This design was run with a modified .lib file in place of the original IHP SG13G2 PDK's. Gate delays, capacitances and power were changed (see the excerpt below), so these are not the results of the original IHP SG13G2. The PDK's .lef, .gds and wire RC files are unchanged.

$ cat config.mk
export PLATFORM = ihp-sg13g2
export DESIGN_NAME = instruction_fetch_unit
export DESIGN_NICKNAME = d
export VERILOG_FILES = /design/src/rtl/instruction_fetch_unit.sv
export SDC_FILE = /design/constraint.sdc
export NUM_CORES = 1
export LEC_CHECK = 0
export BUFFER_PORTS_ARGS = -buffer_cell sg13g2_buf_2
export CAP_MARGIN = 10
export CORE_UTILIZATION = 48
export CTS_BUF_LIST = sg13g2_buf_16
export DETAILED_ROUTE_END_ITERATION = 8
export HOLD_SLACK_MARGIN = 0.05
export LIB_FILES = /design/modified/sg13g2_stdcell_typ_1p20V_25C.lib
export PLACE_DENSITY = 0.76
export SYNTH_ARGS = -nofsm -noshare
export SYNTH_HDL_FRONTEND = slang
export SYNTH_SLANG_ARGS = --single-unit
export TNS_END_PERCENT = 10
$ cat constraint.sdc
create_clock -name clk -period 1.2 [get_ports clk]
set_input_delay 0.12 -clock clk [delete_from_list [all_inputs] [get_ports clk]]
set_output_delay 0.12 -clock clk [all_outputs]
set_load 0.005 [all_outputs]
$ cat src/rtl/instruction_fetch_unit.sv
// PC and fetch stage in front of a 32x8 combinational ROM: assembles 1/2-byte instructions.
// Latency 2 cycles (1-byte) or 3 cycles (2-byte) to instr_valid; holds outputs while instr_ready is low.
module instruction_fetch_unit #(
  parameter logic [15:0] TWO_BYTE_MASK = 16'h3038,
  parameter logic [3:0]  HALT_OPCODE   = 4'b0001,
  parameter logic [4:0]  RESET_PC      = 5'd0
) (
  input  logic       clk,
  input  logic       reset,
  output logic [4:0] rom_address,
  input  logic [7:0] rom_data,
  input  logic       branch_valid,
  input  logic [4:0] branch_target,
  output logic       instr_valid,
  input  logic       instr_ready,
  output logic [3:0] instr_opcode,
  output logic [3:0] instr_operand,
  output logic [7:0] instr_imm,
  output logic [4:0] instr_pc,
  output logic       halted
);

  typedef enum logic [1:0] {FETCH1, FETCH2, HOLD, HALTED} state_t;

  state_t     state;
  logic [4:0] pc;

  assign rom_address = pc;

  always_ff @(posedge clk) begin
    if (reset) begin
      state         <= FETCH1;
      pc            <= RESET_PC;
      instr_valid   <= 1'b0;
      instr_opcode  <= 4'h0;
      instr_operand <= 4'h0;
      instr_imm     <= 8'h00;
      instr_pc      <= 5'd0;
      halted        <= 1'b0;
    end else begin
      case (state)
        FETCH1: begin
          if (branch_valid) begin
            pc <= branch_target;
          end else begin
            instr_opcode  <= rom_data[7:4];
            instr_operand <= rom_data[3:0];
            instr_imm     <= 8'h00;
            instr_pc      <= pc;
            pc            <= pc + 5'd1;
            if (TWO_BYTE_MASK[rom_data[7:4]]) begin
              state <= FETCH2;
            end else begin
              state       <= HOLD;
              instr_valid <= 1'b1;
            end
          end
        end
        FETCH2: begin
          if (branch_valid) begin
            pc    <= branch_target;
            state <= FETCH1;
          end else begin
            instr_imm   <= rom_data;
            pc          <= pc + 5'd1;
            state       <= HOLD;
            instr_valid <= 1'b1;
          end
        end
        HOLD: begin
          // A redirect wins even when the held instruction is consumed this cycle.
          if (branch_valid) begin
            pc          <= branch_target;
            state       <= FETCH1;
            instr_valid <= 1'b0;
          end else if (instr_ready) begin
            instr_valid <= 1'b0;
            if (instr_opcode == HALT_OPCODE) begin
              state  <= HALTED;
              halted <= 1'b1;
            end else begin
              state <= FETCH1;
            end
          end
        end
        HALTED: begin
          state <= HALTED;
        end
        default: begin
          state <= FETCH1;
        end
      endcase
    end
  end

endmodule

$ cat ihp-sg13g2_excerpts/config.mk
# Excerpt of ihp-sg13g2/config.mk
# A value set with ?= is a default, which the design's own settings replace.
export DONT_USE_CELLS += \
sg13g2_lgcp_1 \
sg13g2_sighold \
sg13g2_slgcp_1 \
sg13g2_dfrbp_2
export MIN_ROUTING_LAYER    ?= Metal2
export MAX_ROUTING_LAYER    ?= Metal5
$ cat ihp-sg13g2_excerpts/tech.lef
# Excerpt of ihp-sg13g2/lef/sg13g2_tech.lef
LAYER Metal1
  TYPE ROUTING ;
  DIRECTION HORIZONTAL ;
  PITCH 0.42 ;
  WIDTH 0.16 ;
END Metal1
LAYER Metal2
  TYPE ROUTING ;
  DIRECTION VERTICAL ;
  PITCH 0.48 ;
  WIDTH 0.20 ;
END Metal2
LAYER Metal3
  TYPE ROUTING ;
  DIRECTION HORIZONTAL ;
  PITCH 0.42 ;
  WIDTH 0.20 ;
END Metal3
LAYER Metal4
  TYPE ROUTING ;
  DIRECTION VERTICAL ;
  PITCH 0.48 ;
  WIDTH 0.20 ;
END Metal4
LAYER Metal5
  TYPE ROUTING ;
  DIRECTION HORIZONTAL ;
  PITCH 0.42 ;
  WIDTH 0.20 ;
END Metal5
# Excerpt of ihp-sg13g2/lef/sg13g2_stdcell.lef
SITE CoreSite
  CLASS CORE ;
  SIZE 0.48 BY 3.78 ;
END CoreSite
$ cat ihp-sg13g2_excerpts/setRC.tcl
# Excerpt of ihp-sg13g2/setRC.tcl
# kohm/um and pF/um, for estimates until the routed wires are extracted.
set_layer_rc -layer Metal2 -resistance 2.53519E-03 -capacitance 1.69121E-04
set_layer_rc -layer Metal3 -resistance 1.54329E-03 -capacitance 1.82832E-04
set_layer_rc -layer Metal4 -resistance 6.31424E-04 -capacitance 1.66454E-04
set_layer_rc -layer Metal5 -resistance 6.84051E-04 -capacitance 8.57431E-05
set_wire_rc -signal -resistance 2.07259E-03 -capacitance 1.73072E-04
set_wire_rc -clock -resistance 2.48603E-03 -capacitance 1.44812E-04
$ cat ihp-sg13g2_excerpts/modified/cells.lib
/* modified .lib: these are not the original PDK's values */
/* Excerpt of the modified library that the flow read. It holds, for a selection of cell families,
   the type with the most instances after synthesis (run 1). It also covers part of the worst setup
   path after layout (run 1). Delay tables are given for some arcs of that path, cut to the rows and
   columns near its slews and loads. Further tables are examples, with their first few index points
   only. Other cells, attributes and tables are omitted. */
/* /design/modified/sg13g2_stdcell_typ_1p20V_25C.lib (modified) */
library (sg13g2_stdcell_typ_1p20V_25C) {
  delay_model : table_lookup;
  capacitive_load_unit (1,pf);
  leakage_power_unit : "1pW";
  time_unit : "1ns";
  voltage_unit : "1V";
  input_threshold_pct_fall : 50;
  input_threshold_pct_rise : 50;
  nom_voltage : 1.2;
  output_threshold_pct_fall : 50;
  output_threshold_pct_rise : 50;
  slew_lower_threshold_pct_fall : 20;
  slew_lower_threshold_pct_rise : 20;
  slew_upper_threshold_pct_fall : 80;
  slew_upper_threshold_pct_rise : 80;
  power_lut_template (POWER_7x7ds1) {
    variable_1 : input_transition_time;
    variable_2 : total_output_net_capacitance;
  }
  lu_table_template (TIMING_DELAY_7x7ds1) {
    variable_1 : input_net_transition;
    variable_2 : total_output_net_capacitance;
  }
  power_lut_template (passive_POWER_7x1ds1) {
    variable_1 : input_transition_time;
  }
  cell (sg13g2_a21oi_1) {
    area : 9.072;
    cell_leakage_power : 153.399;
    pin (Y) {
      direction : "output";
      function : "!((A1*A2)+B1)";
      timing () {
        related_pin : "A2";
        timing_sense : negative_unate;
        timing_type : combinational;
        cell_rise (TIMING_DELAY_7x7ds1) {
          index_1 ("0.0186, 0.0966");
          index_2 ("0.001, 0.0234");
          values ( \
            "0.0516488, 0.175264", \
            "0.078137, 0.206459" \
          );
        }
      }
      internal_power () {
        related_pin : "B1";
        rise_power (POWER_7x7ds1) {
          index_1 ("0.0186, 0.0966, 0.174");
          index_2 ("0.001, 0.0234");
          values ( \
            "0.00317488, 0.00380834", \
            "0.00309073, 0.00345601", \
            "0.00330875, 0.00334764" \
          );
        }
      }
    }
    pin (A1) {
      direction : "input";
      capacitance : 0.00343587;
    }
    pin (A2) {
      direction : "input";
      capacitance : 0.00347642;
    }
    pin (B1) {
      direction : "input";
      capacitance : 0.00328125;
    }
  }
  cell (sg13g2_and2_1) {
    area : 9.072;
    cell_leakage_power : 254.579;
    pin (X) {
      direction : "output";
      function : "(A*B)";
      timing () {
        related_pin : "A";
        timing_sense : positive_unate;
        timing_type : combinational;
        cell_rise (TIMING_DELAY_7x7ds1) {
          index_1 ("0.0186, 0.0966, 0.174");
          index_2 ("0.001, 0.0234, 0.039");
          values ( \
            "0.08022, 0.163449, 0.21633", \
            "0.11917, 0.203576, 0.256365", \
            "0.144729, 0.230136, 0.283198" \
          );
        }
      }
    }
    pin (A) {
      direction : "input";
      capacitance : 0.00312735;
    }
    pin (B) {
      direction : "input";
      capacitance : 0.00311943;
    }
  }
  cell (sg13g2_buf_1) {
    area : 7.2576;
    cell_leakage_power : 193.055;
    pin (X) {
      direction : "output";
      function : "A";
    }
    pin (A) {
      direction : "input";
      capacitance : 0.00237656;
    }
  }
  cell (sg13g2_buf_4) {
    area : 14.5152;
    pin (X) {
      direction : "output";
      function : "A";
      timing () {
        related_pin : "A";
        timing_sense : positive_unate;
        timing_type : combinational;
        cell_fall (TIMING_DELAY_7x7ds1) {
          index_1 ("0.0186, 0.0966, 0.174");
          index_2 ("0.001, 0.0936, 0.156");
          values ( \
            "0.0836758, 0.169706, 0.217159", \
            "0.133792, 0.221174, 0.268838", \
            "0.166863, 0.25704, 0.304661" \
          );
        }
      }
    }
    pin (A) {
      direction : "input";
      capacitance : 0.00388726;
    }
  }
  cell (sg13g2_dfrbpq_1) {
    area : 48.9888;
    cell_leakage_power : 525.831;
    pin (Q) {
      direction : "output";
      function : "IQ";
      timing () {
        related_pin : "CLK";
        timing_sense : non_unate;
        timing_type : rising_edge;
        cell_fall (TIMING_DELAY_7x7ds1) {
          index_1 ("0.0186, 0.0966");
          index_2 ("0.001, 0.0234, 0.039");
          values ( \
            "0.111085, 0.150565, 0.175486", \
            "0.138164, 0.177734, 0.202754" \
          );
        }
      }
    }
    pin (CLK) {
      direction : "input";
      capacitance : 0.00315744;
      internal_power () {
        rise_power (passive_POWER_7x1ds1) {
          index_1 ("0.0186, 0.0966, 0.174");
          values ( \
            "0.0167911, 0.016204, 0.0162441" \
          );
        }
      }
    }
    pin (D) {
      direction : "input";
      capacitance : 0.00161837;
    }
    pin (RESET_B) {
      direction : "input";
      capacitance : 0.00579879;
    }
    ff (IQ,IQN) {
      clear : "RESET_B'";
      clocked_on : "CLK";
      next_state : "D";
    }
  }
  cell (sg13g2_inv_1) {
    area : 5.4432;
    cell_leakage_power : 80.0141;
    pin (Y) {
      direction : "output";
      function : "!(A)";
      timing () {
        related_pin : "A";
        timing_sense : negative_unate;
        timing_type : combinational;
        cell_rise (TIMING_DELAY_7x7ds1) {
          index_1 ("0.0186, 0.0966");
          index_2 ("0.001, 0.0234, 0.039");
          values ( \
            "0.0199478, 0.08235, 0.124293", \
            "0.0386384, 0.123558, 0.167172" \
          );
        }
      }
    }
    pin (A) {
      direction : "input";
      capacitance : 0.0026954;
    }
  }
  cell (sg13g2_nand2_1) {
    area : 7.2576;
    cell_leakage_power : 93.4324;
    pin (Y) {
      direction : "output";
      function : "!(A*B)";
      timing () {
        related_pin : "A";
        timing_sense : negative_unate;
        timing_type : combinational;
        cell_rise (TIMING_DELAY_7x7ds1) {
          index_1 ("0.0186, 0.0966, 0.174");
          index_2 ("0.001, 0.0234");
          values ( \
            "0.0204462, 0.0781743", \
            "0.039335, 0.116562", \
            "0.0487614, 0.146977" \
          );
        }
      }
      internal_power () {
        related_pin : "B";
        rise_power (POWER_7x7ds1) {
          index_1 ("0.0186, 0.0966");
          index_2 ("0.001, 0.0234");
          values ( \
            "0.00235932, 0.00253777", \
            "0.00217481, 0.00237313" \
          );
        }
      }
    }
    pin (A) {
      direction : "input";
      capacitance : 0.00305909;
    }
    pin (B) {
      direction : "input";
      capacitance : 0.00315681;
    }
  }
  cell (sg13g2_nor2_1) {
    area : 7.2576;
    cell_leakage_power : 72.9727;
    pin (Y) {
      direction : "output";
      function : "!(A+B)";
    }
    pin (A) {
      direction : "input";
      capacitance : 0.00380085;
    }
    pin (B) {
      direction : "input";
      capacitance : 0.00364882;
    }
  }
  cell (sg13g2_nor3_1) {
    area : 9.072;
    pin (Y) {
      direction : "output";
      function : "!(A+B+C)";
      timing () {
        related_pin : "B";
        timing_sense : negative_unate;
        timing_type : combinational;
        cell_rise (TIMING_DELAY_7x7ds1) {
          index_1 ("0.0186, 0.0966");
          index_2 ("0.001, 0.0234");
          values ( \
            "0.0813148, 0.307988", \
            "0.109991, 0.340739" \
          );
        }
      }
    }
    pin (A) {
      direction : "input";
      capacitance : 0.00376372;
    }
    pin (B) {
      direction : "input";
      capacitance : 0.00377783;
    }
    pin (C) {
      direction : "input";
      capacitance : 0.00362345;
    }
  }
  cell (sg13g2_o21ai_1) {
    area : 9.072;
    cell_leakage_power : 120.308;
    pin (Y) {
      direction : "output";
      function : "!((A1+A2)*B1)";
      timing () {
        related_pin : "A1";
        timing_sense : negative_unate;
        timing_type : combinational;
        cell_fall (TIMING_DELAY_7x7ds1) {
          index_1 ("0.0966, 0.174");
          index_2 ("0.001, 0.0234, 0.039");
          values ( \
            "0.0673552, 0.162431, 0.222396", \
            "0.0826951, 0.189794, 0.252129" \
          );
        }
      }
    }
    pin (A1) {
      direction : "input";
      capacitance : 0.00374242;
    }
    pin (A2) {
      direction : "input";
      capacitance : 0.00370807;
    }
    pin (B1) {
      direction : "input";
      capacitance : 0.00356269;
    }
  }
  cell (sg13g2_or2_1) {
    area : 9.072;
    pin (X) {
      direction : "output";
      function : "(A+B)";
      timing () {
        related_pin : "A";
        timing_sense : positive_unate;
        timing_type : combinational;
        cell_fall (TIMING_DELAY_7x7ds1) {
          index_1 ("0.0186, 0.0966, 0.174");
          index_2 ("0.0234, 0.039");
          values ( \
            "0.151081, 0.185668", \
            "0.180056, 0.214673", \
            "0.201358, 0.236242" \
          );
        }
      }
    }
    pin (A) {
      direction : "input";
      capacitance : 0.00291312;
    }
    pin (B) {
      direction : "input";
      capacitance : 0.0027106;
    }
  }
  cell (sg13g2_or3_1) {
    area : 12.7008;
    cell_leakage_power : 140.211;
    pin (X) {
      direction : "output";
      function : "(A+B+C)";
    }
    pin (A) {
      direction : "input";
      capacitance : 0.00306119;
    }
    pin (B) {
      direction : "input";
      capacitance : 0.0029826;
    }
    pin (C) {
      direction : "input";
      capacitance : 0.00283563;
    }
  }
  cell (sg13g2_tiehi) {
    area : 7.2576;
    cell_leakage_power : 62.7114;
    pin (L_HI) {
      direction : "output";
      function : "1";
    }
  }
}
The following results are with the modified .lib, not the original.
# Word level (Yosys, flattened, before mapping)
# Memories as Yosys holds them, arrays and structs flattened.
# Cells that the tools add are included.
dict set report op_classes {
  add_sub_neg 1
  order_cmp 1
  n_eq_ne 9
  muxes 20
  n_bitwise 1
  n_reduce_logical 11
}
# cell n
set ops {}
lappend ops {{$mux 8} 2}
lappend ops {{$pmux 8 s2} 1}
lappend ops {{$mux 2} 6}
lappend ops {{$mux 5} 2}
lappend ops {{$pmux 5 s2} 1}
lappend ops {{$ne 2x2->1 const B} 4}
lappend ops {{$pmux 2 s4} 1}
lappend ops {{$mux 1} 6}
lappend ops {{$reduce_and 2->1} 3}
lappend ops {{$add 5x1->5 const B} 1}
lappend ops {{$lt 4x5->1 const B} 1}
lappend ops {{$reduce_and 5->1} 1}
lappend ops {{$eq 2x2->1 const B} 2}
lappend ops {{$eq 4x1->1 const B} 1}
lappend ops {{$reduce_and 4->1} 1}
lappend ops {{$reduce_bool 2->1} 2}
lappend ops {{$ne 3x3->1 const B} 1}
lappend ops {{$pmux 1 s3} 1}
lappend ops {{$reduce_and 3->1} 1}
lappend ops {{$reduce_bool 3->1} 1}
lappend ops {{$eq 2x1->1 const B} 1}
lappend ops {{$logic_not 2->1} 1}
lappend ops {{$reduce_or 2->1} 1}
lappend ops {{$not 1->1} 1}
dict set report word_totals {
  reg_bits 30
  rom_bits 16
  input_bits 17
  output_inout_bits 28
  mem_count 1
}
# memory depth width rd rd_ports_with_merged_regs write_ports line
set memory_table {}
lappend memory_table {{(no name shown)} 16 1 1 0 0 51} ;# if (TWO_BYTE_MASK[rom_data[7:4]]) begin

# Longest topological paths before layout
# Gate-level depths: netlist (run 1).
dict set report logic_depth {
  ltp_word 5
  depth_mapped 6
  mapped_depth_nobuf 4
}

# Least setup slack after synthesis (run 1)
# OpenSTA, ideal clock, no wires.
dict set report synth_path {
  path_type {reg-to-reg}
  from {register state[1]}
  to {register pc[3], in the netlist rom_address[3]}
  setup_ps 92
  arrival_ps 749
  setup_slack_ps 359
  path_stages_with_launch 7
  path_buffers 2
  synth_period_minus_slack_ps 841
  cell_sequence {dfrbpq_1 -> buf_8 -> or2_1 -> buf_4 -> nor4_2 -> o21ai_1 -> a21oi_1}
}
dict set report synth_via {
  elab_chain_len 4
  elab_cells_between_ends 8
  cone_classes {eq/ne (3); mux (1); reduce/logical (4)}
}
# element line
set synth_rtl {}
lappend synth_rtl {{start: declaration} 25} ;# state_t state;
lappend synth_rtl {{start signal: assignment} 32} ;# state <= FETCH1;
lappend synth_rtl {{start signal: assignment} 52} ;# state <= FETCH2;
lappend synth_rtl {{start signal: assignment} 54} ;# state <= HOLD;
lappend synth_rtl {{$eq 2x1->1 or $logic_not 2->1 (tied branches)} 41} ;# case (state)
lappend synth_rtl {{$reduce_or 2->1 (no source line)} -}
lappend synth_rtl {{$reduce_bool 2->1 (no source line)} -}
lappend synth_rtl {{$reduce_and 2->1 (no source line)} -}
lappend synth_rtl {{end signal: assignment} 44} ;# pc <= branch_target;
lappend synth_rtl {{end signal: assignment} 50} ;# pc <= pc + 5'd1;
lappend synth_rtl {{end signal: assignment} 61} ;# pc <= branch_target;
lappend synth_rtl {{end: declaration} 26} ;# logic [4:0] pc;
# Several ways; a longest one is shown, not always the timed one.
# A chain may end at the register's enable or synchronous reset.

# Worst setup path in the final report (run 1)
dict set report layout_path {
  from {register state[1]}
  to {register pc[4], in the netlist rom_address[4]}
}
# The elaborated chain is that of the path after synthesis.

# The excerpt's cells in the synthesized netlist (run 1)
# cell n area_um2
set synth_cells_by_type {}
lappend synth_cells_by_type {nand2_1 39 283.0}
lappend synth_cells_by_type {dfrbpq_1 30 1469.7}
lappend synth_cells_by_type {a21oi_1 30 272.2}
lappend synth_cells_by_type {o21ai_1 12 108.9}
lappend synth_cells_by_type {and2_1 8 72.6}
lappend synth_cells_by_type {nor2_1 7 50.8}
lappend synth_cells_by_type {nor3_1 5 45.4}
lappend synth_cells_by_type {buf_1 5 36.3}
lappend synth_cells_by_type {inv_1 3 16.3}
lappend synth_cells_by_type {buf_4 1 14.5}
lappend synth_cells_by_type {or3_1 1 12.7}
lappend synth_cells_by_type {or2_1 1 9.1}
lappend synth_cells_by_type {tiehi 1 7.3}
lappend synth_cells_by_type {{other types (12)} 25 290.3}
lappend synth_cells_by_type {{all cells} 168 2688.9}

# Slew, load and delay along the final worst setup path (run 1)
# With extracted wires. A load is pins plus wire; the timer also models wire resistance, so a delay can differ from the table's value at that load.
dict set report layout_launch {
  path_type {reg-to-reg}
  launch_clk_at_ns 0.2220
}
# cell pins edge_in_out wire_delay_in_ns input_slew_ns fanout output_load_pF cell_delay_ns
set layout_arcs {}
lappend layout_arcs {dfrbpq_1 CLK->Q rise->fall 0.0000 0.0275 7 0.0326 0.1681}
lappend layout_arcs {or2_1 A->X fall->fall 0.0005 0.0760 7 0.0335 0.1945}
lappend layout_arcs {buf_4 A->X fall->fall 0.0004 0.1104 7 0.0365 0.1731}
lappend layout_arcs {nor3_1 B->Y fall->rise 0.0001 0.0583 1 0.0063 0.1500}
lappend layout_arcs {o21ai_1 A1->Y rise->fall 0.0001 0.1490 1 0.0057 0.0994}
lappend layout_arcs {a21oi_1 A2->Y fall->rise 0.0001 0.0597 1 0.0063 0.0953}
dict set report layout_capture {
  arrival_ns 1.1036
  t_required_ns 1.3251
  setup_slack_ns 0.2215
}

The following results are with the modified .lib, not the original.
==> impl_results.md, run 1 <==
- Worst Setup End Kind: register
- Endpoints failing setup: 0
- Setup tns final: 0 ns
- Synth-to-layout area growth: 38.3%
- Maximum root-to-sink buffer count: 2
- Final Cell Area: roughly 0.0037 mm²
- Post-CTS Hold Buffers: 0
- Max-slew violations: 0
- Hold Crit Class: primary input to register
- # clock sinks: 30
- DR pass1 iterations: 4
- Synthesis Warnings: 1
- GP Congestion: 0.488
- Critical path arrival: approximately 1.1 ns
- Largest net degree at the start of global routing: 9
- Core Region: around 0.0053 mm²
- Register bit total from synthesis: 30
- Worst Path Class, Setup: register to register
- Worst Min Path Start: rom_data[1]
- WHS: around 0.084 ns
- VDD IR max: 9.80 mV
- Post-synthesis cell type count: 25
- Vias in the first global route: approximately 1,400
- RR Startpoint: state[1]$_SDFFE_PP0P_
- Final ANT Viol Nets: 0
- Post-Syn Instances: 168
- Leak: roughly 150 nW
- Post-layout minimum cycle time: approximately 0.98 ns
- Power Dens Cells: approximately 1300 mW/mm²
- Worst setup SP type: register
- Slew of the pin with the lowest slew margin: between 0.2 and 0.3 ns
- I/O pin total: 45
- DP Area: ~0.0033 mm²
- Well Taps: 0
- H-tree Lvls: 3
- Period utilisation layout: 0.815
- Cell area after synthesis: about 0.0027 mm²
- DR vias: 1,403
- Fmax achieved: 1020 MHz
- Layout Skew: between 0.002 and 0.003 ns
- Share of cells above drive strength 1: 0.227
- GRT overflow: 0
- Max Fanout on Critical Path: 7
- DRC viols: 0
- Fill count: between 200 and 300
- Clock-pin slew on the worst setup and hold paths: approximately 0.030 ns
- Syn_area_per_cell: between 15 and 20 µm²
- Net count, final: between 200 and 300
- First DRT Iteration DRCs: between 100 and 150
- Crit. Startpoint: state[1]$_SDFFE_PP0P_
- Fin. Hold Viols: 0
- Avg Vias per Cell: 5.48
- Post-synthesis sequential area ratio: 0.547
- Initial antenna violation count: 0
- Critical path required time: between 1 and 1.5 ns
- TritonCTS Buffers: 9
- Placement Rows: 19
- Status: finished, final reports clean
- DIE HEIGHT: roughly 110 µm
- Total wire length: 5.79 mm
- Starting density of the core: 0.503
- CTS tree: done
- Post-CTS setup buffer count: 0
- First-pass GRT wire length: just over 9 mm
- Area of the multi-input gates: ~0.0011 mm²
- HPWL after DPL: about 4.5 mm
- Slew headroom: 0.895
- DR WL/cell: approximately 23 µm
- RSZ-0062 raised after global routing: no
- GRT Total Usage: 0.0710
- Die W: about 110 µm
- CTS resizes: 0
- Pins over their fanout limit: 0
- Clk Latency, worst-skew pair: between 0.2 and 0.25 ns
- CTS root buf: buf_16
- Sequential cell area: around 0.0015 mm²
- Die ar.: ~0.012 mm²
- Port Buffers: 44
- Maxcap violations: 0
- Ant diodes: 0
[Yosys cell counts]
| cell | instances | share of area |
|---|---|---|
| a221oi_1 | 1 | 0.0054 |
| buf_1 | 5 | 0.013 |
| nand2b_1 | 5 | 0.017 |
| a21oi_1 | 30 | 0.10 |
| and2_1 | 8 | 0.027 |
| a22oi_1 | 1 | 0.0040 |
| nor2b_1 | 1 | 0.0034 |
| or3_1 | 1 | 0.0047 |
| o21ai_1 | 12 | 0.040 |
| nand2_1 | 39 | 0.11 |
| nand3_1 | 8 | 0.027 |
| nor2_1 | 7 | 0.019 |
| tiehi | 1 | 0.0027 |
| nand3b_1 | 1 | 0.0047 |
| buf_4 | 1 | 0.0054 |
| inv_1 | 3 | 0.0061 |
| dfrbpq_1 | 30 | 0.55 |
| nand4_1 | 1 | 0.0040 |
| or2_1 | 1 | 0.0034 |
| nor4_1 | 1 | 0.0040 |
| buf_2 | 2 | 0.0067 |
| nor3_2 | 1 | 0.0061 |
| nor4_2 | 1 | 0.0081 |
| buf_8 | 2 | 0.018 |
| nor3_1 | 5 | 0.017 |
[worst paths after layout]
kind | slack [ns] | endpoint | depth (start not counted)
worst max-delay path | 0.22 | rom_address[4]$_SDFFE_PP0P_ | 5
worst min-delay path | 0.08 | instr_operand[1]$_SDFFE_PP0P_ | 3
worst max register to register | 0.22 | rom_address[4]$_SDFFE_PP0P_ | 5
worst min register to register | 0.23 | instr_imm[6]$_SDFFE_PP0P_ | 2
[power breakdown]
group	total, W	internal, W	switching [W]
logic	0.000250	0.000128	0.000121
registers	0.00218	0.00215	0.0000302
clock network	0.00229	0.00191	0.000378
total	0.00472	0.00419	0.000530
[critical path, stage by stage, from the launching register on]
cell,delay [ns]
dfrbpq_1,0.17
or2_1,0.19
buf_4,0.17
nor3_1,0.15
o21ai_1,0.10
a21oi_1,0.10
[cells in the final DEF, fill, tap and decap left out, types with 2 or more instances in the layout]
master	instances
buf_2	45
nor3_1	5
tiehi	30
inv_1	5
a21oi_1	30
buf_1	11
dfrbpq_1	30
o21ai_1	12
nand2_1	39
nand2b_1	5
nand3_1	8
buf_4	2
and2_1	8
nor2_1	7
buf_16	9
[routing by layer]
metal | GRT usage | wire (µm)
Metal5 | 0 | 0
Metal4 | 0 | 175
Metal3 | 0.0923 | 2260
Metal2 | 0.208 | 3350
[sequential cells by signal, summed over array words and instances (netlist names)]
name           cells
state              2
halted             1
instr_imm          8
instr_operand      4
instr_pc           5
instr_valid        1
rom_address        5
instr_opcode       4
[metrics by stage]
stage                util  instances  total power [W]  worst slack, ns
floorplan               -        197          0.00233            0.359
global placement    0.618        245          0.00244            0.195
detailed placement  0.618        245          0.00244            0.186
CTS                 0.696        256          0.00473            0.228
global route        0.696        256          0.00480            0.147
finish              0.696        256          0.00472            0.221
[kinds of logic (layout without fill, tap and decap cells)]
kind of cell / after synthesis / count (layout) / synth area share
AO/OA/AOI/OAI: 44 / 44 / 0.151
flip-flops: 30 / 30 / 0.547
buffers and inverters: 13 / 72 / 0.0493
AND/OR/NAND/NOR: 80 / 80 / 0.250
other: 1 / 30 / 0.00270
[cell type report]
cell class	count	share of cell area
Clock inverter	2	0.00293
Timing Repair Buffer	58	0.139
Tie cell	30	0.0585
Sequential cell	30	0.395
Clock buffer	9	0.110
Multi-Input combinational cell	124	0.290
Inverter	3	0.00439
(Power assumes the default switching activity.)
==> run 2: changes to the inputs <==
--- a/config.mk
+++ b/config.mk
@@ -7,12 +7,12 @@
 export LEC_CHECK = 0
 export BUFFER_PORTS_ARGS = -buffer_cell sg13g2_buf_2
 export CAP_MARGIN = 10
-export CORE_UTILIZATION = 48
+export CORE_UTILIZATION = 47
 export CTS_BUF_LIST = sg13g2_buf_16
 export DETAILED_ROUTE_END_ITERATION = 8
 export HOLD_SLACK_MARGIN = 0.05
 export LIB_FILES = /design/modified/sg13g2_stdcell_typ_1p20V_25C.lib
-export PLACE_DENSITY = 0.76
+export PLACE_DENSITY = 0.78
 export SYNTH_ARGS = -nofsm -noshare
 export SYNTH_HDL_FRONTEND = slang
 export SYNTH_SLANG_ARGS = --single-unit
==> constraint.sdc (replaced) <==
create_clock -name clk -period 0.88 [get_ports clk]
set_input_delay 0.088 -clock clk [delete_from_list [all_inputs] [get_ports clk]]
set_output_delay 0.088 -clock clk [all_outputs]
set_load 0.005 [all_outputs]
The following results are with the modified .lib, not the original.
==> impl_results.md, run 2 (synthesized netlist as in run 1, its figures left out) <==
- First-pass GRT wire length: 9.03 mm (was 9.24 mm)
- Slowest stage cell, crit path: buf_2 (was or2_1)
- Highest-count cells in the layout ignoring fill and taps: buf_2, nand2_1, a21oi_1, tiehi, dfrbpq_1 (was buf_2, nand2_1, a21oi_1, dfrbpq_1, tiehi)
- GRT Total Usage: 0.0685 (was 0.0710)
- Most common cell after layout, fill and taps aside: buf_2 (unchanged)
- Metal2 Wirelength: 3.11 mm (was 3.35 mm)
- Placement Rows: 19 (unchanged)
- Largest net degree at the start of global routing: 9 (unchanged)
- GP Congestion: 0.497 (was 0.488)
- Total wire length: 5.71 mm (was 5.79 mm)
- Period utilisation layout: 0.983 (was 0.815)
- Net count, final: 284 (was 273)
- DR WL/cell: 21.4 µm (was 22.6 µm)
- TritonCTS Buffers: 9 (unchanged)
- Slew headroom: 0.906 (was 0.895)
- Fmax achieved: 1160 MHz (was 1020 MHz)
- H-tree Lvls: 3 (unchanged)
- Well Taps: 0 (unchanged)
- HPWL after DPL: 4.34 mm (was 4.49 mm)
- Clock-pin slew on the worst setup and hold paths: 0.03 ns (about the same)
- Port Buffers: 44 (unchanged)
- Max reg flops: 8 (unchanged)
- Vias in the first global route: 1,436 (was 1,382)
- Core Region: 0.00541 mm² (was 0.00534 mm²)
- Delay-heaviest family, CP: simple AND/OR/NAND/NOR gates (unchanged)
- DRC viols: 0 (unchanged)
- Post-CTS setup buffer count: 0 (unchanged)
- Pins over their fanout limit: 0 (unchanged)
- First DRT Iteration DRCs: 82 (was 113)
- RSZ-0062 raised after global routing: yes (was no)
- Share of cells above drive strength 1: 0.258 (was 0.227)
- WHS: 0.0605 ns (was 0.0839 ns)
- DR WL Metal4: 218 µm (was 175 µm)
- Avg Vias per Cell: 5.21 (was 5.48)
- Power Dens Cells: 1670 mW/mm² (was 1270 mW/mm²)
- Max-slew violations: 0 (unchanged)
- Hold Crit Class: primary input to register (unchanged)
- Critical path arrival: 0.99 ns (was 1.10 ns)
- VDD IR max: 9.67 mV (was 9.80 mV)
- Maxcap violations: 0 (unchanged)
- Fill count: 258 (was 279)
- CTS root buf: buf_16 (unchanged)
- DIE HEIGHT: 111 µm (was 110 µm)
- Die W: 111 µm (was 110 µm)
- Critical path required time: 1.01 ns (was 1.33 ns)
- I/O pin total: 45 (unchanged)
- Post-Place Cells: 252 (was 245)
- Post-layout minimum cycle time: 0.865 ns (was 0.979 ns)
- Maximum root-to-sink buffer count: 2 (unchanged)
- DR vias: 1,390 (was 1,403)
- Metal3 WL post-DR: 2.38 mm (was 2.26 mm)
- Starting density of the core: 0.497 (was 0.503)
- Synth-to-layout area growth: 44.4% (was 38.3%)
- Status: finished, final reports clean (unchanged)
- Initial antenna violation count: 0 (unchanged)
- Crit path cell chain: nor3_2, buf_2, nand2_1, a21oi_1 (was or2_1, buf_4, nor3_1, o21ai_1, a21oi_1)
- Leak: 152 nW (was 149 nW)
- # clock sinks: 30 (unchanged)
- Ant diodes: 0 (unchanged)
- Worst Path Class, Setup: register to register (unchanged)
- Clk Latency, worst-skew pair: 0.23 ns (was 0.22 ns)
- Max incr delay on CP: 0.22 ns (was 0.19 ns)
- Fin cells: 267 (was 256)
- Slew of the pin with the lowest slew margin: 0.235 ns (was 0.264 ns)
- GRT overflow: 0 (unchanged)
- Worst Setup End Kind: register (unchanged)
- Endpoints failing setup: 0 (unchanged)
- Power Total: 0.00650 W (was 0.00472 W)
- WP buf/inv: 1 (unchanged)
- Fin. Hold Viols: 0 (unchanged)
- Worst setup SP type: register (unchanged)
- Layout Skew: 0.00137 ns (was 0.00278 ns)
- DR pass1 iterations: 4 (unchanged)
- Reg with most FFs: instr_imm (unchanged)
- Final ANT Viol Nets: 0 (unchanged)
- Die ar.: 0.0122 mm² (was 0.0121 mm²)
- Post-layout util: 0.717 (was 0.696)
- CTS tree: done (unchanged)
- Max Fanout on Critical Path: 8 (was 7)
run 2: changes by cell type in the layout (fill, tap and decap cells not counted):
cell | before | now
buf_8 | 0 | 1
nor2b_2 | 0 | 1
buf_1 | 11 | 9
dfrbpq_1 | 30 | 29
buf_2 | 45 | 51
buf_4 | 2 | 4
dfrbpq_2 | 0 | 1
nor2b_1 | 1 | 0
dlygate4sd3_1 | 0 | 4
run 2: stage by stage:
step,area [µm²],setup TNS (ns),worst slack [ns]
final,3880,0,0.0150
after global routing,3880,-0.432,-0.0526
after CTS,3870,0,0.0117
after detailed placement,3390,-0.0343,-0.0248
after global placement,3390,0,0.00202
after floorplan,2900,0,0.0390
run 2: cell type report:
class,instances,area [µm²],area share
Sequential cell,30,1470,0.379
Multi-Input combinational cell,124,1080,0.279
Timing Repair Buffer,69,675,0.174
Clock buffer,9,408,0.105
Tie cell,30,218,0.0561
Inverter,3,16.3,0.00421
Clock inverter,2,10.9,0.00280
run 2: final timing paths:
check	from	to	slack (ns)	cells after the start
hold / removal	rom_data[3]	instr_operand[3]$_SDFFE_PP0P_	0.06	3
hold reg to reg	instr_imm[4]$_SDFFE_PP0P_	instr_imm[4]$_SDFFE_PP0P_	0.23	2
setup reg to reg	state[0]$_SDFFE_PP0P_	instr_pc[2]$_SDFFE_PP0P_	0.02	4
setup / recovery	state[0]$_SDFFE_PP0P_	instr_pc[2]$_SDFFE_PP0P_	0.02	4
run 2: per-layer routing:
metal / track usage / vias to the layer above / part of all wire
Metal1: - / 761 / -
Metal2: 0.174 / 588 / 0.55
Metal3: 0.105 / 41 / 0.42
Metal4: 0.00393 / 0 / 0.038
Metal5: 0 / - / 0
run 2: where the power goes:
part	switching [W]	internal (W)	total (W)
registers	0.0000393	0.00293	0.00297
clock network	0.000530	0.00261	0.00314
logic	0.000169	0.000226	0.000394
total	0.000738	0.00576	0.00650
run 2: what timing repair did:
action | 4_1_cts | 5_1_grt
hold buffers | 4 | 0
hold endpoints to repair | 5 | 0
setup endpoints to repair | 0 | 24
resized for setup | 0 | 4
run 2: worst min-delay path: cells and delay by family:
kind | cells | cell delay (ns)
buffers and inverters | 1 | 0.08
AOI/OAI and AO/OA | 1 | 0.05
and+or+nand+nor | 1 | 0.04
==> run 3: changes to the inputs <==
--- a/config.mk
+++ b/config.mk
@@ -7,12 +7,12 @@
 export LEC_CHECK = 0
 export BUFFER_PORTS_ARGS = -buffer_cell sg13g2_buf_2
 export CAP_MARGIN = 10
-export CORE_UTILIZATION = 47
+export CORE_UTILIZATION = 55
 export CTS_BUF_LIST = sg13g2_buf_16
 export DETAILED_ROUTE_END_ITERATION = 8
 export HOLD_SLACK_MARGIN = 0.05
 export LIB_FILES = /design/modified/sg13g2_stdcell_typ_1p20V_25C.lib
-export PLACE_DENSITY = 0.78
+export PLACE_DENSITY = 0.85
 export SYNTH_ARGS = -nofsm -noshare
 export SYNTH_HDL_FRONTEND = slang
 export SYNTH_SLANG_ARGS = --single-unit
==> constraint.sdc (replaced) <==
create_clock -name clk -period 1.03 [get_ports clk]
set_input_delay 0.103 -clock clk [delete_from_list [all_inputs] [get_ports clk]]
set_output_delay 0.103 -clock clk [all_outputs]
set_load 0.005 [all_outputs]
The following results are with the modified .lib, not the original.
==> impl_results.md, run 3 (synthesized netlist as in run 1, its figures left out) <==
- Die W: 105 µm (was 111 µm)
- First DRT Iteration DRCs: 62 (was 82)
- Endpoints failing setup: 0 (unchanged)
- Final ANT Viol Nets: 0 (unchanged)
- Delay-heaviest family, CP: simple AND/OR/NAND/NOR gates (unchanged)
- Setup tns final: 0 ns (unchanged)
- # clock sinks: 30 (unchanged)
- Die ar.: 0.0110 mm² (was 0.0122 mm²)
- Pins over their fanout limit: 0 (unchanged)
- Slew headroom: 0.889 (was 0.906)
- Fill count: 209 (was 258)
- Max incr delay on CP: 0.28 ns (was 0.22 ns)
- CTS tree: done (unchanged)
- Metal3 WL post-DR: 2.45 mm (was 2.38 mm)
- Initial antenna violation count: 0 (unchanged)
- Vias in the first global route: 1,445 (was 1,436)
- Worst Setup End Kind: register (unchanged)
- Critical path arrival: 1.04 ns (was 0.99 ns)
- DIE HEIGHT: 105 µm (was 111 µm)
- H-tree Lvls: 3 (unchanged)
- DR pass1 iterations: 4 (unchanged)
- Fin. Hold Viols: 0 (unchanged)
- Clock-pin slew on the worst setup and hold paths: 0.03 ns (about the same)
- Power Total: 0.00552 W (was 0.00650 W)
- Clk Latency, worst-skew pair: 0.22 ns (was 0.23 ns)
- Hold Crit Class: primary input to register (unchanged)
- Placement Rows: 18 (was 19)
- GRT Total Usage: 0.0800 (was 0.0685)
- CTS root buf: buf_16 (unchanged)
- RSZ-0062 raised after global routing: no (was yes)
- GRT overflow: 0 (unchanged)
- Max reg flops: 8 (unchanged)
- Post-CTS setup buffer count: 0 (unchanged)
- Maxcap violations: 0 (unchanged)
- DRC viols: 0 (unchanged)
- Leak: 111 nW (was 152 nW)
- Post-layout minimum cycle time: 0.916 ns (was 0.865 ns)
- WP buf/inv: 1 (unchanged)
- Post-CTS Hold Buffers: 0 (was 4)
- Critical path required time: 1.16 ns (was 1.01 ns)
- Max-slew violations: 0 (unchanged)
- Synth-to-layout area growth: 40.4% (was 44.4%)
- Total wire length: 5.81 mm (was 5.71 mm)
- Port Buffers: 44 (unchanged)
- Slew of the pin with the lowest slew margin: 0.278 ns (was 0.235 ns)
- Worst setup SP type: register (unchanged)
- HPWL after DPL: 4.23 mm (was 4.34 mm)
- Max Fanout on Critical Path: 7 (was 8)
- Fmax achieved: 1090 MHz (was 1160 MHz)
- Avg Vias per Cell: 5.39 (was 5.21)
- Reg with most FFs: instr_imm (unchanged)
- DR WL Metal4: 149 µm (was 218 µm)
- Maximum root-to-sink buffer count: 2 (unchanged)
- Largest net degree at the start of global routing: 9 (unchanged)
- Core Region: 0.00474 mm² (was 0.00541 mm²)
- VDD IR max: 20.9 mV (was 9.67 mV)
- Layout Skew: 0.00114 ns (was 0.00137 ns)
- Worst Path Class, Setup: register to register (unchanged)
- Net count, final: 277 (was 284)
- Share of cells above drive strength 1: 0.227 (was 0.258)
- DR vias: 1,401 (was 1,390)
- GP Congestion: 0.487 (was 0.497)
- I/O pin total: 45 (unchanged)
- Period utilisation layout: 0.889 (was 0.983)
- First-pass GRT wire length: 9.46 mm (was 9.03 mm)
- Starting density of the core: 0.568 (was 0.497)
- TritonCTS Buffers: 9 (unchanged)
- Most common cell after layout, fill and taps aside: buf_2 (unchanged)
- DR WL/cell: 22.4 µm (was 21.4 µm)
- Status: finished, final reports clean (unchanged)
- Well Taps: 0 (unchanged)
- Slowest stage cell, crit path: buf_1 (was buf_2)
- Power Dens Cells: 1460 mW/mm² (was 1670 mW/mm²)
- Crit path cell chain: nor2_1, buf_1, nand3_1, a21oi_1 (was nor3_2, buf_2, nand2_1, a21oi_1)
- Ant diodes: 0 (unchanged)
- Metal2 Wirelength: 3.21 mm (was 3.11 mm)
- Highest-count cells in the layout ignoring fill and taps: buf_2, nand2_1, a21oi_1, dfrbpq_1, tiehi (was buf_2, nand2_1, a21oi_1, tiehi, dfrbpq_1)
- CTS resizes: 0 (unchanged)
-- run 3: worst register-to-register path: stages, from the launching register on --
cell and delay [ns]:
dfrbpq_1 0.17, nor2_1 0.17, buf_1 0.28, nand3_1 0.12, a21oi_1 0.09
-- run 3: report_power, final --
part           internal (W)  switching (W)
registers           0.00250      0.0000350
logic              0.000164       0.000146
clock network       0.00223       0.000446
total               0.00489       0.000627
-- run 3: layout make-up --
class | instances | area (µm²) | share of cell area
flip-flops and latches | 30 | 1470 | 0.389
multi-input cells | 124 | 1080 | 0.286
repair buffers | 62 | 572 | 0.151
clock buffers | 9 | 408 | 0.108
tie cells | 30 | 218 | 0.0577
inverters | 3 | 16.3 | 0.00433
clock inverters | 2 | 10.9 | 0.00288
-- run 3: final timing paths --
path | start | to | slack, ns | cells past startpoint
min reg2reg | instr_imm[0]$_SDFFE_PP0P_ | instr_imm[0]$_SDFFE_PP0P_ | 0.23 | 2
min | reset | instr_pc[0]$_SDFFE_PP0P_ | 0.06 | 2
max | state[1]$_SDFFE_PP0P_ | instr_imm[6]$_SDFFE_PP0P_ | 0.11 | 4
max reg2reg | state[1]$_SDFFE_PP0P_ | instr_imm[6]$_SDFFE_PP0P_ | 0.11 | 4
-- run 3: metal layers --
layer   vias to the layer above  track usage  part of all wire
Metal5                        -            0                 0
Metal1                      749            -                 -
Metal3                       27        0.115              0.42
Metal4                        0            0             0.026
Metal2                      625        0.218              0.55
-- run 3: per-stage QoR --
stage,cells,setup slack (ns),utilization,instance area [µm²],hold slack (ns)
6_report,260,0.114,0.797,3770,0.0613
5_1_grt,260,0.00882,0.797,3770,0.0635
3_3_place_gp,249,0.0838,0.708,3350,0.217
3_5_place_dp,249,0.0586,0.708,3350,0.223
2_1_floorplan,197,0.189,-,2900,0.194
4_1_cts,260,0.110,0.797,3770,0.0539
